$ cat config.mk
export PLATFORM = asap7
export DESIGN_NAME = elevator_scan_ctrl
export DESIGN_NICKNAME = d
export VERILOG_FILES = /design/src/rtl/elevator_pkg.sv /design/src/rtl/elevator_call_reg.sv /design/src/rtl/elevator_scan_ctrl.sv
export SDC_FILE = /design/constraint.sdc
export NUM_CORES = 1
export LEC_CHECK = 0
export ABC_CLOCK_PERIOD_IN_PS = 460
export BUFFER_PORTS_ARGS = -buffer_cell BUFx2_ASAP7_75t_R
export CORE_ASPECT_RATIO = 0.75
export CORE_MARGIN = 1.5
export CORE_UTILIZATION = 60
export CORNER = TC
export DETAILED_ROUTE_END_ITERATION = 8
export PLACE_DENSITY = 0.8
export SLEW_MARGIN = 10
export SYNTH_ARGS = -nofsm -noshare
export SYNTH_HDL_FRONTEND = slang
export SYNTH_SLANG_ARGS = --single-unit
$ cat constraint.sdc
# times in ps, capacitances in fF
create_clock -name clk -period 460 [get_ports clk]
set_clock_uncertainty 10 [all_clocks]
set_input_delay 23 -clock clk [delete_from_list [all_inputs] [get_ports clk]]
set_output_delay 23 -clock clk [all_outputs]
set_load 1 [all_outputs]
$ cat src/rtl/elevator_pkg.sv
// Shared encodings for the SCAN elevator controller.
package elevator_pkg;

  typedef enum logic [1:0] {
    IDLE      = 2'd0,
    MOVE_UP   = 2'd1,
    MOVE_DOWN = 2'd2,
    DOOR_OPEN = 2'd3
  } state_t;

  localparam logic DIR_UP   = 1'b1;
  localparam logic DIR_DOWN = 1'b0;

endpackage

$ cat src/rtl/elevator_call_reg.sv
// Latched call bitmap (clear beats set on the same edge) plus the
// above/below/here reductions against the cab position.
module elevator_call_reg #(
  parameter int NUM_FLOORS = 10,
  parameter int FLOOR_W    = 4
) (
  input  logic                  clk,
  input  logic                  reset,
  input  logic                  set_en,
  input  logic [FLOOR_W-1:0]    set_floor,
  input  logic                  clr_en,
  input  logic [FLOOR_W-1:0]    clr_floor,
  input  logic [FLOOR_W-1:0]    current_floor,
  input  logic [FLOOR_W-1:0]    query_floor,
  output logic [NUM_FLOORS-1:0] pending,
  output logic                  above,
  output logic                  below,
  output logic                  here,
  output logic                  query_hit
);

  logic [NUM_FLOORS-1:0] pending_d;

  // Out-of-range floors match no bit, so they fall through untouched.
  always_comb begin
    pending_d = pending;
    for (int i = 0; i < NUM_FLOORS; i++) begin
      if (set_en && set_floor == FLOOR_W'(i)) pending_d[i] = 1'b1;
      if (clr_en && clr_floor == FLOOR_W'(i)) pending_d[i] = 1'b0;
    end
  end

  always_ff @(posedge clk or posedge reset) begin
    if (reset) pending <= '0;
    else       pending <= pending_d;
  end

  always_comb begin
    above     = 1'b0;
    below     = 1'b0;
    here      = 1'b0;
    query_hit = 1'b0;
    for (int i = 0; i < NUM_FLOORS; i++) begin
      if (pending[i]) begin
        if (FLOOR_W'(i) > current_floor)  above     = 1'b1;
        if (FLOOR_W'(i) < current_floor)  below     = 1'b1;
        if (FLOOR_W'(i) == current_floor) here      = 1'b1;
        if (FLOOR_W'(i) == query_floor)   query_hit = 1'b1;
      end
    end
  end

endmodule

$ cat src/rtl/elevator_scan_ctrl.sv
// SCAN elevator controller: travel/door timing and direction scheduling
// on top of the latched call bitmap.
//   state     | meaning
//   IDLE      | parked, no call being served
//   MOVE_UP   | travelling toward higher floors
//   MOVE_DOWN | travelling toward lower floors
//   DOOR_OPEN | stopped at a served floor, dwell running
module elevator_scan_ctrl
  import elevator_pkg::*;
#(
  parameter int NUM_FLOORS    = 10,
  parameter int FLOOR_W       = 4,
  parameter int TRAVEL_CYCLES = 16,
  parameter int DOOR_CYCLES   = 32
) (
  input  logic                  clk,
  input  logic                  reset,
  input  logic                  call_valid,
  input  logic [FLOOR_W-1:0]    call_floor,
  output logic [NUM_FLOORS-1:0] pending,
  output logic [FLOOR_W-1:0]    current_floor,
  output logic [1:0]            state,
  output logic                  dir_up,
  output logic                  door_open,
  output logic                  arrive
);

  localparam int TRAVEL_W = (TRAVEL_CYCLES > 1) ? $clog2(TRAVEL_CYCLES) : 1;
  localparam int DOOR_W   = (DOOR_CYCLES > 1) ? $clog2(DOOR_CYCLES) : 1;
  localparam logic [TRAVEL_W-1:0] TRAVEL_LAST = TRAVEL_W'(TRAVEL_CYCLES - 1);
  localparam logic [TRAVEL_W-1:0] TRAVEL_ONE  = TRAVEL_W'(1);
  localparam logic [DOOR_W-1:0]   DOOR_LAST   = DOOR_W'(DOOR_CYCLES - 1);
  localparam logic [DOOR_W-1:0]   DOOR_ONE    = DOOR_W'(1);
  localparam logic [FLOOR_W-1:0]  TOP_FLOOR   = FLOOR_W'(NUM_FLOORS - 1);
  localparam logic [FLOOR_W-1:0]  ONE_FLOOR   = FLOOR_W'(1);

  state_t                state_q, state_d;
  logic [FLOOR_W-1:0]    floor_d, query_floor, clr_floor;
  logic                  dir_d, arrive_d;
  logic [TRAVEL_W-1:0]   travel_cnt, travel_cnt_d;
  logic [DOOR_W-1:0]     door_cnt, door_cnt_d;
  logic                  set_en, clr_en, hold_door;
  logic                  above, below, here, query_hit;

  // A call for the floor we are standing at with the door open just extends the dwell.
  assign hold_door   = call_valid && (state_q == DOOR_OPEN) && (call_floor == current_floor);
  assign set_en      = call_valid && !hold_door;
  assign query_floor = (state_q == MOVE_DOWN) ? current_floor - ONE_FLOOR
                                              : current_floor + ONE_FLOOR;

  elevator_call_reg #(
    .NUM_FLOORS (NUM_FLOORS),
    .FLOOR_W    (FLOOR_W)
  ) u_call_reg (
    .clk           (clk),
    .reset         (reset),
    .set_en        (set_en),
    .set_floor     (call_floor),
    .clr_en        (clr_en),
    .clr_floor     (clr_floor),
    .current_floor (current_floor),
    .query_floor   (query_floor),
    .pending       (pending),
    .above         (above),
    .below         (below),
    .here          (here),
    .query_hit     (query_hit)
  );

  always_ff @(posedge clk or posedge reset) begin
    if (reset) begin
      state_q       <= IDLE;
      current_floor <= '0;
      dir_up        <= DIR_UP;
      arrive        <= 1'b0;
      travel_cnt    <= '0;
      door_cnt      <= '0;
    end else begin
      state_q       <= state_d;
      current_floor <= floor_d;
      dir_up        <= dir_d;
      arrive        <= arrive_d;
      travel_cnt    <= travel_cnt_d;
      door_cnt      <= door_cnt_d;
    end
  end

  always_comb begin
    state_d      = state_q;
    floor_d      = current_floor;
    dir_d        = dir_up;
    arrive_d     = 1'b0;
    travel_cnt_d = '0;
    door_cnt_d   = '0;
    clr_en       = 1'b0;
    clr_floor    = query_floor;
    case (state_q)
      IDLE: begin
        if (here) begin
          state_d   = DOOR_OPEN;
          clr_en    = 1'b1;
          clr_floor = current_floor;
          arrive_d  = 1'b1;
        end else if (above && (dir_up || !below)) begin
          state_d = MOVE_UP;
          dir_d   = DIR_UP;
        end else if (below) begin
          state_d = MOVE_DOWN;
          dir_d   = DIR_DOWN;
        end
      end
      MOVE_UP, MOVE_DOWN: begin
        travel_cnt_d = travel_cnt + TRAVEL_ONE;
        if (travel_cnt == TRAVEL_LAST) begin
          travel_cnt_d = '0;
          // Unreachable with consistent pending state; park rather than wrap.
          if ((state_q == MOVE_UP && current_floor == TOP_FLOOR) ||
              (state_q == MOVE_DOWN && current_floor == '0)) begin
            state_d = IDLE;
          end else begin
            floor_d = query_floor;
            if (query_hit) begin
              state_d  = DOOR_OPEN;
              clr_en   = 1'b1;
              arrive_d = 1'b1;
            end
          end
        end
      end
      DOOR_OPEN: begin
        door_cnt_d = door_cnt + DOOR_ONE;
        if (hold_door) begin
          door_cnt_d = '0;
        end else if (door_cnt == DOOR_LAST) begin
          door_cnt_d = '0;
          if (dir_up && above) begin
            state_d = MOVE_UP;
          end else if (!dir_up && below) begin
            state_d = MOVE_DOWN;
          end else if (dir_up && below) begin
            state_d = MOVE_DOWN;
            dir_d   = DIR_DOWN;
          end else if (!dir_up && above) begin
            state_d = MOVE_UP;
            dir_d   = DIR_UP;
          end else begin
            state_d = IDLE;
          end
        end
      end
      default: state_d = IDLE;
    endcase
  end

  always_comb begin
    state     = state_q;
    door_open = (state_q == DOOR_OPEN);
  end

endmodule

Word level (Yosys, flattened, before mapping):

Index checks and enable logic that the tools add are counted.

* $add $sub $neg: 4
* $lt $le $gt $ge: 19
* equality and inequality tests: 53
* muxes and demuxes: 134
* bitwise gates (word level): 1
* reduce and logical (&&, ||, !) cells: 55

Operator list (number)
* 1-bit 2-to-1 mux: 112
* 3-bit by 4-bit == test with 1-bit output, first input constant: 8
* 4-bit by 3-bit == test with 1-bit output, second input constant: 8
* 1-bit logical AND: 30
* 4-bit == test, second input constant: 6
* 2-bit 2-to-1 mux: 11
* 2-bit nonzero test: 11
* 4-bit 2-to-1 mux: 5
* 2-bit by 4-bit == test with 1-bit output, first input constant: 4
* 4-bit by 2-bit == test with 1-bit output, second input constant: 4
* 4-bit == test, first input constant: 4
* 3-bit by 4-bit greater-than comparator with 1-bit output, first input constant: 4
* 4-bit zero test: 4
* 3-bit by 4-bit less-than comparator with 1-bit output, first input constant: 4
* 5-bit 2-to-1 mux: 3
* 2-bit inequality test, second input constant: 5
* 4-bit by 1-bit adder with 4-bit output, second input constant: 2
* 1-bit by 4-bit == test with 1-bit output, first input constant: 2
* 4-bit by 1-bit == test with 1-bit output, second input constant: 2
* 2-bit by 4-bit greater-than comparator with 1-bit output, first input constant: 2
* 4-bit greater-than comparator, first input constant: 2
* 1-bit by 4-bit less-than comparator with 1-bit output, first input constant: 2
* 2-bit by 4-bit less-than comparator with 1-bit output, first input constant: 2
* 4-bit less-than comparator, first input constant: 2
* 21 further kinds: 27

* flip-flop bits (word level): 27
* input port bits: 7
* output and inout port bits: 19
* logic and storage cells: 282

Longest topological paths before layout:

Gate-level depths: netlist of run 1.

* word-level depth: 29
* mapped depth: 11
* mapped depth without buffers: 8

Hierarchy:

From an unflattened synthesis of run 1, not the netlist that was laid out.

* cells, all modules: 267
* area total of the unflattened synthesis: 33.067 sq um

Modules (own cells, without submodules)
* elevator_scan_ctrl: instances 1, cells each 125, area each 17.554 sq um, sequential area each 6.444 sq um
* elevator_call_reg: instances 1, cells each 142, area each 15.513 sq um, sequential area each 3.791 sq um

Worst setup path before layout of run 1:

OpenSTA, ideal clock, no wires.

* kind: register to register
* start: register current_floor[2]
* end: register u_call_reg.pending[8]
* setup time: 28.5 ps
* arrival time: 312.4 ps
* required time: 421.5 ps
* setup slack: 109.0 ps
* cell stages (with the launch flop): 10
* buffers on the path: 2
* period minus slack after synthesis: 351.0 ps
* cells stage by stage: DFFASRHQNx1 -> BUFx6f -> BUFx6f -> AND3x1 -> AO21x1 -> XNOR2x2 -> OR4x1 -> AND3x2 -> AO32x2 -> AOI22x1

* longest elaborated chain between the ends: 29
* elaborated cells between the ends (all ways): 83
* those cells by class: add/sub: 2; eq/ne: 21; mux: 49; reduce/logical: 11

Ends and longest elaborated chain
* start: declaration: RTL line elevator_scan_ctrl.sv:21 `output logic [FLOOR_W-1:0] current_floor,`
* start signal: assignment: RTL line elevator_scan_ctrl.sv:80 `current_floor <= floor_d;`
* 4-bit by 1-bit adder with 4-bit output / 4-bit by 1-bit subtractor with 4-bit output (equally long branches): RTL line elevator_scan_ctrl.sv:49, elevator_scan_ctrl.sv:48
* 4-bit 2-to-1 mux: RTL line elevator_scan_ctrl.sv:48 `assign query_floor = (state_q == MOVE_DOWN) ? current_floor - ONE_FLOOR`
* 4-bit zero test: RTL line elevator_call_reg.sv:48 `if (FLOOR_W'(i) == query_floor) query_hit = 1'b1;`
* 1-bit 2-to-1 mux: RTL line elevator_call_reg.sv:48
* 1-bit 2-to-1 mux: RTL line elevator_call_reg.sv:44 `if (pending[i]) begin`
* 1-bit 2-to-1 mux: RTL line elevator_call_reg.sv:48
* 1-bit 2-to-1 mux: RTL line elevator_call_reg.sv:44
* 1-bit 2-to-1 mux: RTL line elevator_call_reg.sv:48
* [... 13 more ...]
* 1-bit 2-to-1 mux: RTL line elevator_call_reg.sv:48
* 1-bit 2-to-1 mux: RTL line elevator_call_reg.sv:44
* 1-bit 2-to-1 mux: RTL line elevator_scan_ctrl.sv:122 `if (query_hit) begin`
* 1-bit 2-to-1 mux: RTL line elevator_scan_ctrl.sv:117 `if ((state_q == MOVE_UP && current_floor == TOP_FLOOR) ||`
* 1-bit 2-to-1 mux: RTL line elevator_scan_ctrl.sv:114 `if (travel_cnt == TRAVEL_LAST) begin`
* 1-bit one-hot mux with 2 select lines: RTL line elevator_scan_ctrl.sv:97 `case (state_q)`
* 1-bit logical AND: RTL line elevator_call_reg.sv:29 `if (clr_en && clr_floor == FLOOR_W'(i)) pending_d[i] = 1'b0;`
* 1-bit 2-to-1 mux / 2-bit nonzero test (equally long branches)
* end signal: assignment: RTL line elevator_call_reg.sv:35 `else pending <= pending_d;`
* end: declaration: RTL line elevator_call_reg.sv:15 `output logic [NUM_FLOORS-1:0] pending,`

Several ways; a longest one is shown, not always the timed one.
A chain may end at the register's enable or synchronous reset.

Worst setup path after layout of run 1:

* start: register current_floor[0]
* end: register u_call_reg.pending[6]

Same word-level chain as after synthesis.

==> flow_summary.ini, run 1 <==
[cts]
cts.sinks = 27
worstSkewPairLatency_ps = 55
path_clk_slew_ps = 50
cts_tree = built
htreeDepth = 1
cts_buffers = 3
root_buffer = BUFx2
cts_buffer_depth = 2

[synth]
synthTopCellsByArea = DFFASRHQNx1, OA21x2, AND3x1, OR3x1, AO21x1
ys.flop_type = DFFASRHQNx1
avgSynthCellArea_sq_um = 0.1256
yosysSeqAreaShare_pct = 30.76
yosysMostFrequentCell = DFFASRHQNx1
ys_ff_latch = 27
syn_inst = 265
ys_top_cells_by_count = DFFASRHQNx1, INVx1, AND3x1, OR3x1
netlist_area_sq_um = 33.27
ys_async_sr_fraction_pct = 100.0
synth.top_cell.area_share_pct = 30.76
synth_cell_type_count = 37
yosys_warnings = 1
synth_top_area_cell = DFFASRHQNx1

[die]
core_area_sq_um = 53.32
row_count = 23
die_area_sq_um = 109.6
io_pins = 26
fp.dieH_um = 9.449
fp.dieW_um = 11.60
initial_core_util_pct = 62.40

[timing]
fin_crit_ps = 407.6
fmax_ghz = 2.453
setup_viol = 0
relSlewSlack_pct = 65.91
report.final.slew_viol_count = 0
hold_viol = 7
setup_tns_ps = 0
timing.hold.ws_ps = -1.238
rsz0062_at_grt = no
worstMarginPinSlew_ps = 109.1
min_period_over_period_pct = 88.61

[worst_setup_path]
worstRegToRegCells = 9
worstPathArrival_ps = 435
startpoint_type = flop
worstSetupEndpointType = flop
critical_path.endpoint = u_call_reg.pending[6]
cp_data_required_time_ps = 488
timing.rr.end = u_call_reg.pending[6]
r2r-start = current_floor[0]
path_max_fanout = 27
critPathLaunch = current_floor[0]
crit_type = reg2reg
r2r_slack_ps = 52

[power_and_ir_drop]
leakage_nw = 31.88
power.density_nw_per_um2 = 7621
totalPowerFinal_mw = 0.2852
ir_drop_uv = 2488

[drt]
antenna_left = 0
vias_per_cell = 7.356
drt_iter0_drc = 106
wire_per_inst_um = 1.989
drc = 0
vias = 2685
firstDrtPassIters = 4
finalWirelength_um = 726

[global_route]
grt_max_degree = 28
grt_pass1_vias = 2310
overflow = 0
grt_first_pass_wirelength_um = 1172
grt_usage_pct = 8.094

[placed_design]
dp_hpwl_um = 560.1
place.gp.congestion = 0.6236
io_buffers = 25

[run]
cap_viol_max_count = 0

[status]
violations = hold timing
status = complete, but fails checks

[layout]
nNetsFinal = 327
diodes = 0
final_layout_size_suffix_gt1_share_pct = 34.17
areaGrowthSynthToFinish_pct = 12.49

[hold_path]
worstHoldPathType = in2async
[cell families after synthesis]
logic type	Yosys count	synth area share, %
xor gates and xnor gates	11	5.302
buffers and inverters	42	8.326
and+or+nand+nor	106	29.01
other	1	0.1315
AOI/OAI and AO/OA	78	26.47
DFF	27	30.76
[state kept, by name, indices dropped and copies added (netlist names)]
name and cells:
current_floor 4, travel_cnt 4, dir_up 1, state 2, door_cnt 5, arrive 1
u_call_reg.pending 10
[report_power, final]
part	internal (mW)	leakage, nW	total [mW]	switching, mW
sequential	0.0763	4.63	0.0973	0.0210
clock	0.00892	0.273	0.0304	0.0215
combinational	0.0762	27.0	0.158	0.0813
[metal layers]
metal  wire [um]  share of wire [%]  vias up  global-route usage, %
M2           287                 40     1437                  21.33
M5             9                1.2        0                 0.9962
M1             -                  -     1009                      -
M7             0                  0        -                      0
M3           321                 44      227                  14.56
M6             0                  0        0                      0
M4           107                 15       12                  2.459
[critical path, cell delays in order (launching register included)]
cell and delay (ps):
DFFASRHQNx1 64, BUFx3 45, INVx3 30, OA211x2 47, OR3x1 29, AO32x2 44
NAND2x1 34, OR3x1 31, AND2x2 23, OA21x2 21
[final cells by class]
class | instances | area (sq um)
Tap cell | 46 | 1.341
Tie cell | 27 | 1.181
Sequential cell | 27 | 10.24
Timing Repair Buffer | 37 | 2.814
Fill cell | 315 | 15.89
Inverter | 29 | 1.341
Clock buffer | 4 | 0.2916
Multi-Input combinational cell | 195 | 20.22
[what timing repair did]
item	CTS	global route
resized for setup	0	0
setup buffers	0	0
endpoints found under the hold margin	33	0
hold buffers	4	0
[placed cells by master, fill, tap and decap left out, types with 9 or more instances in the layout]
master       count
INVx1           25
AND2x2          13
XNOR2x2          9
OR3x1           22
AND3x1          22
BUFx2           33
TIEHIx1         27
AO21x1          20
OA21x2          19
DFFASRHQNx1     27
NAND2x1         20
NOR2x1           9
[worst min-delay path by stage]
stage | start | to | slack [ps] | cells past startpoint
2_1_floorplan | call_floor[3] | u_call_reg.pending[0] | 25 | 2
3_3_place_gp | reset | u_call_reg.pending[2] | 49 | 3
3_5_place_dp | reset | u_call_reg.pending[2] | 49 | 3
4_1_cts | reset | door_cnt[4] | 1 | 4
5_1_grt | reset | travel_cnt[3] | 1 | 4
6_report | reset | door_cnt[4] | -1 | 4
[through the flow]
stage | hold slack [ps] | setup WS, ps | instances | area [sq um] | utilization [%]
2_1_floorplan | 25.29 | 109.0 | 291 | 34.41 | -
3_3_place_gp | 48.74 | 65.65 | 357 | 36.84 | 69.10
3_5_place_dp | 49.24 | 64.55 | 357 | 36.84 | 69.10
4_1_cts | 1.108 | 58.77 | 365 | 37.43 | 70.19
5_1_grt | 1.141 | 45.41 | 365 | 37.43 | 70.19
6_report | -1.238 | 52.38 | 365 | 37.43 | 70.19
Note: power is estimated with default switching activity, not from simulation.
==> run 2, diff against run 1 <==
--- a/config.mk
+++ b/config.mk
@@ -12,6 +12,7 @@
 export CORE_UTILIZATION = 60
 export CORNER = TC
 export DETAILED_ROUTE_END_ITERATION = 8
+export MAX_ROUTING_LAYER = M5
 export PLACE_DENSITY = 0.8
 export SLEW_MARGIN = 10
 export SYNTH_ARGS = -nofsm -noshare
==> run 2 against run 1 <==
The flow now finishes without violations. Power is 0.19% lower. Maximum frequency increased by 0.17%. Global-route usage rose by 2.4 points. Die area stayed put. Cell count shrank 0.27%. Sequential power hardly changed. Critical endpoint is now u_call_reg.pending[4]. Highest routed layer unchanged.
==> flow_summary.ini, run 2 (synthesis results as in run 1) <==
[die]
fp.dieW_um = 11.60
row_count = 23
io_pins = 26
initial_core_util_pct = 62.40
die_area_sq_um = 109.6
fp.dieH_um = 9.449
core_area_sq_um = 53.32

[global_route]
grt_pass1_vias = 2350
grt_first_pass_wirelength_um = 1154
grt_max_degree = 28
overflow = 0
grt_usage_pct = 10.53

[worst_setup_path]
path_max_fanout = 11
worstSetupEndpointType = flop
r2r_slack_ps = 53
worstPathArrival_ps = 430
cp_data_required_time_ps = 483
r2r-start = state[0]
startpoint_type = flop
crit_type = reg2reg
timing.rr.end = u_call_reg.pending[4]
worstRegToRegCells = 8

[drt]
finalWirelength_um = 718
wire_per_inst_um = 1.973
drc = 0
vias = 2663
route.m4.wl_um = 103
antenna_left = 0
wl_m3_um = 325
wl_m2_um = 282
firstDrtPassIters = 4
drt_iter0_drc = 87
vias_per_cell = 7.316

[power_and_ir_drop]
switchingPower_mw = 0.1232
leakage_nw = 31.75
pwr-share-comb_pct = 55.2
p_int_mw = 0.1614
power.density_nw_per_um2 = 7622
pwr-share-seq_pct = 34.2
ir_drop_uv = 2788
p_sw_share_pct = 43.29
p_clk_share_pct = 10.6

[run]
cap_viol_max_count = 0

[timing]
setup_tns_ps = 0
relSlewSlack_pct = 65.28
report.final.slew_viol_count = 0
fmax_ghz = 2.457
setup_viol = 0
hold_viol = 0
fin_crit_ps = 406.9
rsz0062_at_grt = no
worstMarginPinSlew_ps = 111.1
min_period_over_period_pct = 88.46

[cts]
cts.sinks = 27
worstSkewPairLatency_ps = 53
root_buffer = BUFx2
htreeDepth = 1
cts_setup_buffers = 0
cts_buffers = 3
cts_tree = built
path_clk_slew_ps = 47
cts_buffer_depth = 2

[layout]
reg.largest.list = u_call_reg.pending: 10 flops, door_cnt: 5 flops
diodes = 0
areaGrowthSynthToFinish_pct = 12.27
final_cell_mix = BUFx2, DFFASRHQNx1, TIEHIx1, INVx1
n_fill_cell = 324
layout_commonest_cell = BUFx2
nNetsFinal = 326
final_layout_size_suffix_gt1_share_pct = 33.96
largest_reg_flops = 10
largest-register = u_call_reg.pending
stdcell_count = 364

[status]
status = completed

[placed_design]
place_inst = 357
dp_hpwl_um = 556.7
io_buffers = 25
place.gp.congestion = 0.7197

[hold_path]
worstHoldPathType = in2async
## run 2: routing by layer
metal / part of all wire (%) / global-route usage, %
M4: 14 / 2.025
M7: 0 / -
M5: 0.97 / 0.9195
M2: 39 / 21.32
M3: 45 / 14.94
M6: 0 / -
## run 2: power by group through the flow
stage	registers, mW	logic, mW	clock network [mW]
global route	0.0982	0.166	0.0319
detailed placement	0.0993	0.156	0
global placement	0.0992	0.155	0
finish	0.0974	0.157	0.0301
CTS	0.0970	0.157	0.0304
floorplan	0.0936	0.132	0
## run 2: area by class of cell
class                      count  area (sq um)  area share (%)
clock buffer                   4        0.2916          0.7806
inverter                      29         1.341           3.591
multi-input combinational    195         20.22           54.14
sequential                    27         10.24           27.40
tap                           46         1.341           3.591
tie                           27         1.181           3.162
timing repair buffer          36         2.741           7.338
## run 2: worst max-delay path, stage by stage, from the launching register on
cell	delay [ps]
DFFASRHQNx1	112
INVx2	36
OA21x2	32
AO21x1	24
XNOR2x2	44
OR4x1	35
AND3x2	28
AO32x2	46
AOI22x1	18
## run 2: how the worst max path moves through the flow
| stage | startpoint | to | slack (ps) | cells past startpoint |
|---|---|---|---|---|
| finish | state[0] | u_call_reg.pending[4] | 53 | 8 |
| global route | state[0] | u_call_reg.pending[4] | 41 | 8 |
| CTS | state[0] | u_call_reg.pending[4] | 56 | 8 |
| detailed placement | state[0] | u_call_reg.pending[4] | 62 | 8 |
| global placement | state[0] | u_call_reg.pending[8] | 65 | 8 |
| floorplan | current_floor[2] | u_call_reg.pending[8] | 109 | 9 |
## run 2: what timing repair did
action | in CTS | in global routing
hold buffers | 3 | 0
resized for setup | 0 | 0
hold endpoints to repair | 33 | 0
## run 2: stage by stage
step	instance area, sq um	hold slack, ps	util (%)	setup WS, ps	power (mW)
after floorplan	34.41	25.29	-	109.0	0.2251
after global placement	36.84	48.78	69.10	65.25	0.2546
after detailed placement	36.84	50.27	69.10	61.90	0.2553
after CTS	37.35	1.067	70.06	55.54	0.2845
after global routing	37.35	2.343	70.06	40.98	0.2958
final	37.35	0.9041	70.06	53.07	0.2847
==> run 3, diff against run 2 <==
--- a/config.mk
+++ b/config.mk
@@ -8,7 +8,6 @@
 export ABC_CLOCK_PERIOD_IN_PS = 460
 export BUFFER_PORTS_ARGS = -buffer_cell BUFx2_ASAP7_75t_R
 export CORE_ASPECT_RATIO = 0.75
-export CORE_MARGIN = 1.5
 export CORE_UTILIZATION = 60
 export CORNER = TC
 export DETAILED_ROUTE_END_ITERATION = 8
==> run 3 against run 2 <==
Routed wire length grew 3.2%. Critical path depth increased by 1. Cell count rose by 0.27%. Non-clock buffer count increased by 1. Combinational power rose by 3%. Die area decreased by 18%. Sequential share of layout area shrank 0.096 points.
==> flow_summary.ini, run 3 (synthesis results as in run 1) <==
[global_route]
grt_pass1_vias = 2336
grt_first_pass_wirelength_um = 1178
grt_max_degree = 28
overflow = 0
grt_usage_pct = 13.61

[drt]
wire_per_inst_um = 2.030
vias = 2699
vias_per_cell = 7.395
drt_iter0_drc = 127
route.m4.wl_um = 112
antenna_left = 0
wl_m2_um = 284
firstDrtPassIters = 4
finalWirelength_um = 741
wl_m3_um = 335
drc = 0

[power_and_ir_drop]
pwr-share-seq_pct = 33.1
pwr-share-comb_pct = 56.2
p_sw_share_pct = 43.39
switchingPower_mw = 0.1246
power.density_nw_per_um2 = 7662
leakage_nw = 31.95
p_clk_share_pct = 10.6
p_int_mw = 0.1626
ir_drop_uv = 2317

[timing]
hold_viol = 0
fmax_ghz = 2.388
worstMarginPinSlew_ps = 98.82
rsz0062_at_grt = no
setup_viol = 0
timing.hold.ws_ps = 1.245
min_period_over_period_pct = 91.04
fin_ws_ps = 41.20
fin_crit_ps = 418.8
relSlewSlack_pct = 69.12
setup_tns_ps = 0
report.final.slew_viol_count = 0

[placed_design]
dp_hpwl_um = 569.6
place.gp.congestion = 0.7014
pre_cts_ws_ps = 56.51
io_buffers = 25

[worst_setup_path]
r2r-start = current_floor[0]
worst-path-buf-inv = 2
worstPathArrival_ps = 448
path_delay_family = simple AND/OR/NAND/NOR gates
timing.rr.end = u_call_reg.pending[6]
r2r_slack_ps = 41
cp.depth = 9
critical_path.endpoint = u_call_reg.pending[6]
path_max_fanout = 20
worstRegToRegCells = 9
slowest_stage = DFFASRHQNx1
cpMostUsedCell = OR3x1
cp_data_required_time_ps = 490
crit_type = reg2reg
worstSetupEndpointType = flop
path_cells = BUFx6f > INVx3 > OA211x2 > OR3x1 > AO32x2 > NAND2x1 > OR3x1 > AND2x2 > OA21x2
critPathLaunch = current_floor[0]
startpoint_type = flop
max_stage_delay_ps = 98

[cts]
worstSkewPairLatency_ps = 53
cts_tree = built
htreeDepth = 1
cts_buffer_depth = 2
cts.sinks = 27
path_clk_slew_ps = 47
cts_setup_buffers = 0
cts_resized = 0
cts_buffers = 3
root_buffer = BUFx2

[die]
initial_core_util_pct = 62.80
core_area_sq_um = 52.98
die_area_sq_um = 89.54
fp.dieH_um = 8.449
io_pins = 26
fp.dieW_um = 10.60
row_count = 23

[status]
status = completed

[layout]
diodes = 0
largest_reg_flops = 10
largest-register = u_call_reg.pending
final_layout_size_suffix_gt1_share_pct = 34.17
areaGrowthSynthToFinish_pct = 12.66
nNetsFinal = 327
layout_commonest_cell = BUFx2
reg.largest.list = u_call_reg.pending: 10 flops, door_cnt: 5 flops
final_cell_mix = BUFx2, DFFASRHQNx1, TIEHIx1, INVx1

[run]
cap_viol_max_count = 0

[hold_path]
worstHoldPathType = in2reg
## run 3: how the worst min path moves through the flow
stage / startpoint / end / slack, ps / cells past startpoint
2_1_floorplan: call_floor[3] / u_call_reg.pending[0] / 25 / 2
3_3_place_gp: reset / door_cnt[0] / 50 / 3
3_5_place_dp: reset / u_call_reg.pending[2] / 49 / 3
4_1_cts: reset / u_call_reg.pending[6] / 1 / 4
5_1_grt: call_floor[3] / u_call_reg.pending[4] / 2 / 4
6_report: call_floor[3] / u_call_reg.pending[5] / 1 / 4
## run 3: area by class of cell
cell class / instances / area [sq um]
timing repair buffer: 37 / 2.872
clock buffer: 4 / 0.2916
sequential: 27 / 10.24
tie: 27 / 1.181
fill: 313 / 15.50
inverter: 29 / 1.341
tap: 46 / 1.341
multi-input combinational: 195 / 20.22
## run 3: power by group through the flow
stage                     clock, mW  combinational (mW)  sequential, mW
after floorplan                   0               0.132          0.0936
after global placement            0               0.160          0.0969
after detailed placement          0               0.160          0.0971
after CTS                    0.0302               0.161          0.0948
after global routing         0.0322               0.169          0.0961
final                        0.0305               0.162          0.0952
## run 3: worst reg2reg max path, stage delays in order, from the launching register on
cell,delay (ps)
DFFASRHQNx1,98
BUFx6f,42
INVx3,26
OA211x2,43
OR3x1,28
AO32x2,45
NAND2x1,36
OR3x1,32
AND2x2,24
OA21x2,22
## run 3: repair_timing
action | 4_1_cts | 5_1_grt
setup endpoints to repair | 0 | 0
hold buffers | 3 | 1
hold endpoints to repair | 33 | 7
## run 3: per-stage QoR
step | instance area [sq um] | power, mW | cells | util [%]
CTS | 37.41 | 0.2859 | 364 | 70.61
finish | 37.49 | 0.2872 | 365 | 70.75
detailed placement | 36.90 | 0.2568 | 357 | 69.65
floorplan | 34.41 | 0.2251 | 291 | -
global route | 37.49 | 0.2973 | 365 | 70.75
global placement | 36.90 | 0.2566 | 357 | 69.65
## run 3: layer usage
metal	GRT usage, %	up-vias	share of wire, %
M1	-	1009	-
M6	-	0	0
M3	18.64	241	45
M7	-	-	0
M5	1.281	0	1.1
M4	2.648	9	15
M2	28.33	1440	38
